===== src/rtl/dmem_arbiter.sv =====
// Two-port data-memory arbiter: one access per enabled cycle, round-robin or
// port-0 priority with a starvation guard for port 1.
// Grant and memory mux are combinational; read data returns one enabled cycle later.
// Backpressure: a requester holds req until it sees gnt; no gnt while clk_en=0 or rst=1.
//
// Ports:
//   clk, rst, clk_en           clock, synchronous active-high reset, shared clock enable
//   m0_* / m1_*                requester ports (req/we/addr/wdata in, gnt/rvalid/rdata out)
//   mem_raddr/waddr/wdata/we   memory-side controls driven by the winner
//   mem_rdata                  memory read data, valid one enabled cycle after raddr
module dmem_arbiter #(
  parameter int ADDR_WIDTH = 15,
  parameter int FIXED_PRIO = 0,
  parameter int MAX_WAIT   = 8
) (
  input  logic                  clk,
  input  logic                  rst,
  input  logic                  clk_en,

  input  logic                  m0_req,
  input  logic                  m0_we,
  input  logic [ADDR_WIDTH-1:0] m0_addr,
  input  logic [15:0]           m0_wdata,
  output logic                  m0_gnt,
  output logic                  m0_rvalid,
  output logic [15:0]           m0_rdata,

  input  logic                  m1_req,
  input  logic                  m1_we,
  input  logic [ADDR_WIDTH-1:0] m1_addr,
  input  logic [15:0]           m1_wdata,
  output logic                  m1_gnt,
  output logic                  m1_rvalid,
  output logic [15:0]           m1_rdata,

  output logic [ADDR_WIDTH-1:0] mem_raddr,
  output logic [ADDR_WIDTH-1:0] mem_waddr,
  output logic [15:0]           mem_wdata,
  output logic                  mem_we,
  input  logic [15:0]           mem_rdata
);

  localparam logic [7:0] MAX_WAIT_C = 8'(MAX_WAIT);

  logic       last_grant;   // id of the port granted most recently
  logic [7:0] wait_cnt;     // enabled cycles port 1 has been refused in a row
  logic       rd_pend;      // a read was granted on the previous enabled edge
  logic       rd_tag;       // which port owns that read

  logic       active;
  logic       tie_to_1;
  logic       rd_gnt;

  // Tie-break: round-robin favours whoever did not win last time; fixed mode
  // favours port 0 until port 1 has waited MAX_WAIT enabled cycles.
  always_comb begin
    active   = clk_en & ~rst;
    tie_to_1 = (FIXED_PRIO != 0) ? (wait_cnt >= MAX_WAIT_C) : ~last_grant;
    m1_gnt   = active & m1_req & (~m0_req | tie_to_1);
    m0_gnt   = active & m0_req & ~(m1_req & tie_to_1);
    rd_gnt   = (m0_gnt & ~m0_we) | (m1_gnt & ~m1_we);
  end

  // Memory mux follows the grant, so an idle or disabled cycle drives zeros.
  always_comb begin
    mem_raddr = '0;
    mem_waddr = '0;
    mem_wdata = '0;
    mem_we    = 1'b0;
    if (m0_gnt) begin
      mem_raddr = m0_addr;
      mem_waddr = m0_addr;
      mem_wdata = m0_wdata;
      mem_we    = m0_we;
    end else if (m1_gnt) begin
      mem_raddr = m1_addr;
      mem_waddr = m1_addr;
      mem_wdata = m1_wdata;
      mem_we    = m1_we;
    end
  end

  always_ff @(posedge clk) begin
    if (rst) begin
      last_grant <= 1'b1;   // makes port 0 win the first tie
      wait_cnt   <= 8'd0;
      rd_pend    <= 1'b0;
      rd_tag     <= 1'b0;
    end else if (clk_en) begin
      if (m0_gnt | m1_gnt)
        last_grant <= m1_gnt;

      if (!m1_req || m1_gnt)
        wait_cnt <= 8'd0;
      else if (wait_cnt != 8'hFF)
        wait_cnt <= wait_cnt + 8'd1;

      rd_pend <= rd_gnt;
      if (rd_gnt)
        rd_tag <= m1_gnt;
    end
  end

  // rvalid is masked during reset so a read granted just before rst never
  // reports data.
  assign m0_rvalid = rd_pend & ~rd_tag & ~rst;
  assign m1_rvalid = rd_pend &  rd_tag & ~rst;

  // Data is shared; only rvalid tells a port the word is its own.
  assign m0_rdata = mem_rdata;
  assign m1_rdata = mem_rdata;

endmodule


===== config.mk =====
export PLATFORM = ihp-sg13g2
export DESIGN_NAME = dmem_arbiter
export DESIGN_NICKNAME = d
export VERILOG_FILES = /design/src/rtl/dmem_arbiter.sv
export SDC_FILE = /design/constraint.sdc
export NUM_CORES = 1
export LEC_CHECK = 0
export BUFFER_PORTS_ARGS = -buffer_cell sg13g2_buf_2
export CELL_PAD_IN_SITES_DETAIL_PLACEMENT = 0
export CELL_PAD_IN_SITES_GLOBAL_PLACEMENT = 2
export CORE_ASPECT_RATIO = 1.1
export CORE_MARGIN = 30
export CORE_UTILIZATION = 13
export DETAILED_ROUTE_END_ITERATION = 7
export GPL_ROUTABILITY_DRIVEN = 0
export PLACE_DENSITY_LB_ADDON = 0.1
export SLEW_MARGIN = 30
export SYNTH_ARGS = -nofsm -noshare
export SYNTH_HDL_FRONTEND = slang
export SYNTH_SLANG_ARGS = --single-unit

===== constraint.sdc =====
create_clock -name clk -period 1.17 [get_ports clk]
set_input_delay 0.1755 -clock clk [delete_from_list [all_inputs] [get_ports clk]]
set_output_delay 0.1755 -clock clk [all_outputs]
set_load 0.03 [all_outputs]

==> metrics.txt, run 1 <==
DRC=0; count of cell types in the netlist=20; global-route wire length before repair=about 12,000 um; initial DRC count=between 40 and 50; PnR worst setup slack=-0.0293 ns; RSZ-0062 raised after global routing=true; Slowest cell on crit path=dfrbpq_2; internal power=434 uW; Layout Skew=approximately 0.0057 ns; total die area=31,300 um2; area leader, netlist=buf_1; Clk Latency, worst-skew pair=around 0.16 ns; filler cell count=a little over 1,000; FF-to-FF Start=last_grant; post-synthesis instance area=around 1800 um2; antenna-violating nets left=0; mean post-synth cell area=9.77 um2; minimum clock period=1.20 ns; core area=13,400 um2; WP data required=between 0.9 and 1 ns; total number of vias=1,398; leakage=between 0.6 and 0.7 uW; failing checks=negative setup slack; min-delay src=m0_we; commonest non-fill, non-tap cells in the layout=buf_2, inv_1, nand4_1; nets=roughly 370; Hold WS=around 0.24 ns; worst min-delay path category=in -> reg; commonest non-fill, non-tap cell in the layout=buf_2; TritonCTS clock tree=done; gr ovfl total=0; reg-to-reg critical path endpoint=rd_tag; CP Capture Type=primary output; Worst-path clk slew=0.03 ns; row cnt=32; cts bufs inserted=3; gr usage total=0.0378; synth-to-layout area growth=66.8%; reg2reg path depth=8; Fmax achieved=834 MHz; post-DR vias/cell=4.91; power per cell area=231 nW/um2; hold endpoint=rd_tag; Worst Setup Path Type=reg -> out; Flop pwr share=0.211; Final period util=1.03; H-tree depth=1; # diodes=0; Slew HR=0.943; Detailed Routing Iterations Pass 1=4; setup violators final=14; CP Max Fanout=8; Root Buffer=buf_4; Worst Setup Start Kind=flop; largest net degree at the start of global routing=9; Worst Path Arrival=1.02 ns; Port Buffers=119; top-area cell type share of the netlist area=0.216; Comb power frac=0.583; sequential share of the synthesized area=0.0827; Slew @ Worst Pin=0.143 ns; number of global-route vias before repair=1,491; status=finished with violations; Hold Path Cell Cnt=3; dpl hpwl=8340 um; Sw Ratio=0.367; CP peak stage delay=about 0.2 ns; FF+latch count, synth=3; cells along the critical path=nor2b_2 > or3_1 > buf_8 > buf_1 > o21ai_1 > buf_2; Clock Path Buffers=2; Starting Density=0.133; antenna violations before repair=0; VDD IR max=2.02 mV; Fin. Hold Viols=0; Area contributors post-synth=buf_1, nand4_1, o21ai_1, inv_1, dfrbpq_1; Switching Power=252 uW; die height=183 um; I/O pin count=168; R2R Setup Slk=0.16 ns; max-fanout violation count=0; Synth Instances=~180; final WL=9260 um; CTS Sinks=3; share of layout cells above drive strength 1=0.516; max-cap violations=0; Die Wd=~170 um; yosys warns=1; Power Total=about 690 uW; Clk pwr share=0.207; Final Max Tran Viols=0; tap cells=0; WL per Instance=about 32 um
worst max-delay path: cells and delay by family (launching register included):
family / cells / cell delay, ns
AOI/OAI and AO/OA: 1 / 0.11
buffers and inverters: 3 / 0.33
DFF: 1 / 0.20
and+or+nand+nor: 2 / 0.21
per-stage QoR:
stage	worst slack, ns	TNS [ns]	utilization	area, um2	instances
final	-0.0293	-0.270	0.221	2970	285
after global placement	0.0189	0	0.196	2630	268
after global routing	-0.0913	-2.41	0.221	2970	285
after detailed placement	0.0201	0	0.196	2630	268
after floorplan	-0.0762	-1.08	-	1820	184
after CTS	-0.0483	-0.782	0.211	2830	277
layout make-up:
class                   count  area [um2]  area share
multi-input cells          80         822       0.277
repair buffers            159        1720       0.581
inverters                  36         201      0.0679
clock inverters             1        5.44     0.00183
tie cells                   3        21.8     0.00734
clock buffers               3        43.5      0.0147
flip-flops and latches      3         149      0.0502
timing repair:
item                       in CTS  in global routing
gates resized for setup        10                 10
setup endpoints to repair      47                 48
setup buffers                   5                  8
hold buffers                    0                  0
pin swaps                      11                 16
registers in the layout (all words and copies together), names as in the netlist:
signal	cells
last_grant	1
rd_pend	1
rd_tag	1
cells by family (layout without fill, tap and decap cells):
family,after synthesis,in the layout,share of synthesized area
and+or+nand+nor,45,45,0.277
DFF,3,3,0.0827
buffers and inverters,98,199,0.451
other,1,3,0.00408
AOI/OAI and AO/OA,35,35,0.186
power by group through the flow:
stage,Clock (uW),Sequential [uW],Combinational [uW]
after floorplan,0,145,266
after global placement,0,145,362
after detailed placement,0,145,359
after CTS,143,145,380
after global routing,151,145,431
final,142,144,400
how the worst max path moves through the flow:
| stage | from | end | slack [ns] | cells after the start |
|---|---|---|---|---|
| global route | last_grant | mem_wdata[5] | -0.09 | 6 |
| CTS | last_grant | mem_raddr[6] | -0.05 | 6 |
| global placement | m1_req | mem_waddr[12] | 0.02 | 7 |
| finish | last_grant | mem_waddr[12] | -0.03 | 6 |
| detailed placement | m1_req | mem_wdata[2] | 0.02 | 7 |
| floorplan | m1_req | mem_waddr[10] | -0.08 | 6 |
cell usage after synthesis:
cell type / count
buf_1: 53
inv_1: 35
nand4_1: 33
o21ai_1: 32
buf_2: 4
buf_16: 3
dfrbpq_1: 3
a21o_1: 2
buf_8: 2
nand3_1: 2
nor2b_2: 2
nor3_1: 2
or3_1: 2
a221oi_1: 1
and3_1: 1
inv_2: 1
nand2_1: 1
nand2_2: 1
or4_1: 1
tiehi: 1
layer usage:
layer | GRT usage | routed length (um) | part of all wire | vias to the layer above
Metal5 | 0 | 0 | 0 | -
Metal4 | 0.000706 | 34 | 0.0037 | 0
Metal3 | 0.0663 | 4610 | 0.50 | 14
Metal2 | 0.0857 | 4610 | 0.50 | 620
Metal1 | - | - | - | 764
Power figures use the tool's default switching activity.
==> inputs of run 2 (changes only) <==
CORE_MARGIN = 20   (was 30)
RECOVER_POWER = 50   (was not set)
==> run 2 against run 1 <==
The run still ends with negative setup slack unresolved. Core utilization shrank 0.43 points. Sequential cell count is the same. Combinational power down 5.8%. Die area decreased by 21%. Critical endpoint is now mem_raddr[10].
==> metrics.txt, run 2 (same netlist as run 1, synthesis figures left out) <==
status=finished with violations; failing checks=negative setup slack; biggest regs=last_grant: 1 flops, rd_pend: 1 flops, rd_tag: 1 flops; max-fanout violation count=0; leakage=between 0.6 and 0.7 uW; final WL=8160 um; total number of vias=1,430; RSZ-0062 raised after global routing=true; # diodes=0; Die Wd=152 um; cells along the critical path=nor2b_2 > or3_1 > buf_4 > buf_4 > o21ai_1 > buf_2; initial DRC count=42; fin area=around 2800 um2; share of layout cells above drive strength 1=0.534; die height=163 um; Layout Skew=0.000106 ns; post-DR vias/cell=5.13; power per cell area=232 nW/um2; WL per Instance=29.3 um; synth-to-layout area growth=58.5%; Clock Path Buffers=2; CP Capture Type=primary output; H-tree depth=1; Port Buffers=119; dpl cells=267; number of global-route vias before repair=1,458; worst min-delay path category=in -> reg; Clk Latency, worst-skew pair=about 0.15 ns; Worst Setup Start Kind=flop; Slowest cell on crit path=dfrbpq_2; Slew HR=0.928; VDD IR max=1.57 mV; non-filler instance count after layout=279; Final Max Tran Viols=0; Power Total=approximately 650 uW; Worst-path clk slew=0.03 ns; CP dominant cell by count=buf_4; core area=13,000 um2; setup violators final=4; commonest non-fill, non-tap cell in the layout=buf_2; I/O pin count=168; Detailed Routing Iterations Pass 1=4; nets=around 370; gr ovfl total=0; Worst Path Arrival=1.00 ns; Worst Setup Path Type=reg -> out; total die area=24,600 um2; global-route wire length before repair=11,300 um; minimum clock period=1.18 ns; largest net degree at the start of global routing=9; tap cells=0; Fin. Hold Viols=0; PnR worst setup slack=-0.00940 ns; filler cell count=roughly 980; max-cap violations=0; Cell Area, Placed=~2600 um2; CP peak stage delay=roughly 0.2 ns; antenna-violating nets left=0; gr usage total=0.0423; antenna violations before repair=0; Fmax achieved=848 MHz; CTS Sinks=3; final core utilization=0.217; pre-CTS WS=0.0103 ns; commonest non-fill, non-tap cells in the layout=buf_2, inv_1, nand4_1; TritonCTS clock tree=done; CP Max Fanout=8; cts bufs inserted=3; Starting Density=0.137; row cnt=31; WP data required=0.99 ns; Root Buffer=buf_4; dpl hpwl=~7200 um; Final period util=1.01; DRC=0; Slew @ Worst Pin=0.180 ns
==> run 2: cell count changes in the layout (fill, tap and decap cells not counted) <==
cell	before	now
buf_1	20	12
buf_2	121	126
buf_8	14	11
buf_16	3	1
buf_4	4	6
inv_2	0	1
inv_4	1	0
==> run 2: final timing paths <==
check        slack (ns)            end  cells after the start       start
max reg2reg        0.31         rd_tag                      4  last_grant
max              -0.009  mem_raddr[10]                      6  last_grant
min reg2reg        0.33         rd_tag                      2      rd_tag
min                0.22     last_grant                      2         rst
==> run 2: where the power goes <==
group / internal, uW / total (uW) / switching [uW]
clock: 95.5 / 132 / 35.9
sequential: 143 / 144 / 1.77
combinational: 180 / 377 / 197
==> run 2: timing repair <==
action                                  CTS  global route
resized for setup                         6            13
pin swaps                                 4            13
endpoints found under the setup margin   32            41
hold buffers                              0             0
setup buffers                             3             5
==> run 2: layout make-up <==
cell class / instances / area [um2] / area share
clock buffer: 3 / 43.5 / 0.0155
clock inverter: 1 / 5.44 / 0.00193
inverter: 36 / 198 / 0.0702
multi-input combinational: 80 / 822 / 0.292
sequential: 3 / 149 / 0.0528
tie: 3 / 21.8 / 0.00773
timing repair buffer: 153 / 1580 / 0.560
==> run 2: routing by layer <==
metal,wire (um),part of all wire,global-route usage,vias to the layer above
Metal1,-,-,-,754
Metal4,183,0.022,0.000568,0
Metal5,0,0,0,-
Metal2,4130,0.51,0.101,656
Metal3,3850,0.47,0.0710,20
==> run 2: worst max-delay path: cells and delay by family, from the launching register on <==
family	cells	cell delay, ns
buffers and inverters	3	0.35
DFF	1	0.20
and+or+nand+nor	2	0.19
AOI/OAI and AO/OA	1	0.11
==> run 2: stage by stage <==
step	setup TNS (ns)	hold slack [ns]
after global routing	-1.51	0.226
final	-0.0280	0.223
after CTS	-0.148	0.219
after global placement	0	0.331
after floorplan	-1.08	0.231
after detailed placement	0	0.314
==> inputs of run 3 (changes only) <==
BUFFER_PORTS_ARGS = not set   (was -buffer_cell sg13g2_buf_2)
CORE_UTILIZATION = 27   (was 13)
DONT_BUFFER_PORTS = 1   (was not set)
==> run 3 against run 2 <==
The run still ends with negative setup slack unresolved. Clock-buffer cell count did not move. Hold slack got worse by 0.15 ns. Setup slack worse by 0.025 ns. Sequential cell count did not move. Via count fell by 25%. Critical path depth unchanged. Maximum frequency shrank 2.1%.
==> metrics.txt, run 3 (same netlist as run 1, synthesis figures left out) <==
status=finished with violations; failing checks=negative setup slack; reg-to-reg critical path endpoint=rd_tag; Final period util=1.03; Slew HR=0.935; row cnt=21; gr usage total=0.0529; minimum clock period=between 1 and 1.5 ns; dpl cells=172; H-tree depth=1; Starting Density=0.292; non-filler instance count after layout=184; share of layout cells above drive strength 1=0.277; antenna-violating nets left=0; setup violators final=24; R2R Setup Slk=0.32 ns; Port Buffers=0; largest net degree at the start of global routing=39; Worst Path Arrival=1.03 ns; max-cap violations=0; tap cells=0; Worst Setup Path Type=reg -> out; TritonCTS clock tree=done; leakage=0.263 uW; DRC=0; synth-to-layout area growth=16.1%; final WL=roughly 6000 um; I/O pin count=168; commonest non-fill, non-tap cells in the layout=inv_1, nand4_1, o21ai_1; die height=125 um; Clock Path Buffers=2; CP Max Fanout=8; Worst Setup Start Kind=flop; Fmax achieved=about 830 MHz; power per cell area=263 nW/um2; max-fanout violation count=0; commonest non-fill, non-tap cell in the layout=inv_1; Worst Setup EP=mem_raddr[4]; RSZ-0062 raised after global routing=true; total number of vias=1,071; number of global-route vias before repair=roughly 1,100; WL per Instance=32.1 um; Power Total=542 uW; reg2reg path depth=5; VDD IR max=3.18 mV; initial DRC count=71; CP Capture Type=primary output; worst min-delay path category=in -> reg; global-route wire length before repair=8430 um; filler cell count=441; Clk Latency, worst-skew pair=0.15 ns; CTS Sinks=3; antenna violations before repair=0; CTS Hold Bufs=0; gr ovfl total=0; total die area=approximately 15,000 um2; Worst-path clk slew=0.03 ns; FF-to-FF Start=last_grant; Hold WS=slightly below 0.08 ns; dpl hpwl=between 5000 and 6000 um; Final Max Tran Viols=0; biggest regs=last_grant: 1 flops, rd_pend: 1 flops, rd_tag: 1 flops; post-DR vias/cell=5.82; PnR worst setup slack=-0.0347 ns; final core utilization=0.339; Root Buffer=buf_4; Detailed Routing Iterations Pass 1=4; critical path launch point=last_grant; Fin. Hold Viols=0; # diodes=0; cts bufs inserted=3; WP data required=0.99 ns; Slew @ Worst Pin=0.162 ns; nets=270; core area=between 6000 and 7000 um2; Layout Skew=0.00216 ns; Die Wd=117 um
run 3: changes by cell type in the layout (fill, tap and decap cells not counted):
cell    delta
buf_16     -1
buf_1      +3
buf_4      +1
buf_2    -108
buf_8     +10
run 3: worst min path at each step:
stage	from	to	slack (ns)	cells past startpoint
6_report	rst	rd_tag	0.08	1
5_1_grt	rst	rd_tag	0.07	1
4_1_cts	rst	rd_tag	0.08	1
3_5_place_dp	rst	rd_tag	0.24	1
3_3_place_gp	rst	rd_tag	0.24	1
2_1_floorplan	rst	rd_tag	0.23	1
run 3: power by group:
group          total [uW]  switching (uW)  internal, uW
sequential            145            2.05           143
clock                 131            35.7          95.5
combinational         266             154           112
run 3: per-stage QoR:
step / setup TNS (ns) / setup WS [ns] / instance area (um2)
floorplan: -1.08 / -0.0762 / 1820
global placement: 0 / 0.0846 / 1890
detailed placement: 0 / 0.0716 / 1890
CTS: -0.501 / -0.0324 / 2010
global route: -2.59 / -0.0777 / 2060
finish: -0.393 / -0.0347 / 2060
run 3: layout make-up:
class	instances	area, um2	share of cell area
Clock inverter	1	5.44	0.00264
Inverter	36	198	0.0958
Timing Repair Buffer	58	826	0.400
Multi-Input combinational cell	80	822	0.398
Sequential cell	3	149	0.0721
Tie cell	3	21.8	0.0105
Clock buffer	3	43.5	0.0211
run 3: worst max-delay path: stages (launching register included):
cell	delay [ns]
dfrbpq_2	0.20
nor2b_2	0.04
or3_1	0.19
buf_8	0.11
buf_8	0.08
o21ai_1	0.13
buf_8	0.13
run 3: per-layer routing:
layer	wire length, um	GRT usage	vias to the layer above
Metal5	0	0	-
Metal2	3350	0.135	473
Metal4	62	0.00258	0
Metal1	-	-	569
Metal3	2510	0.0811	29
run 3: timing repair:
action	in CTS	in global routing
hold endpoints to repair	0	0
pin swaps	13	7
gates resized for setup	9	1
setup endpoints to repair	39	45
setup buffers	2	6
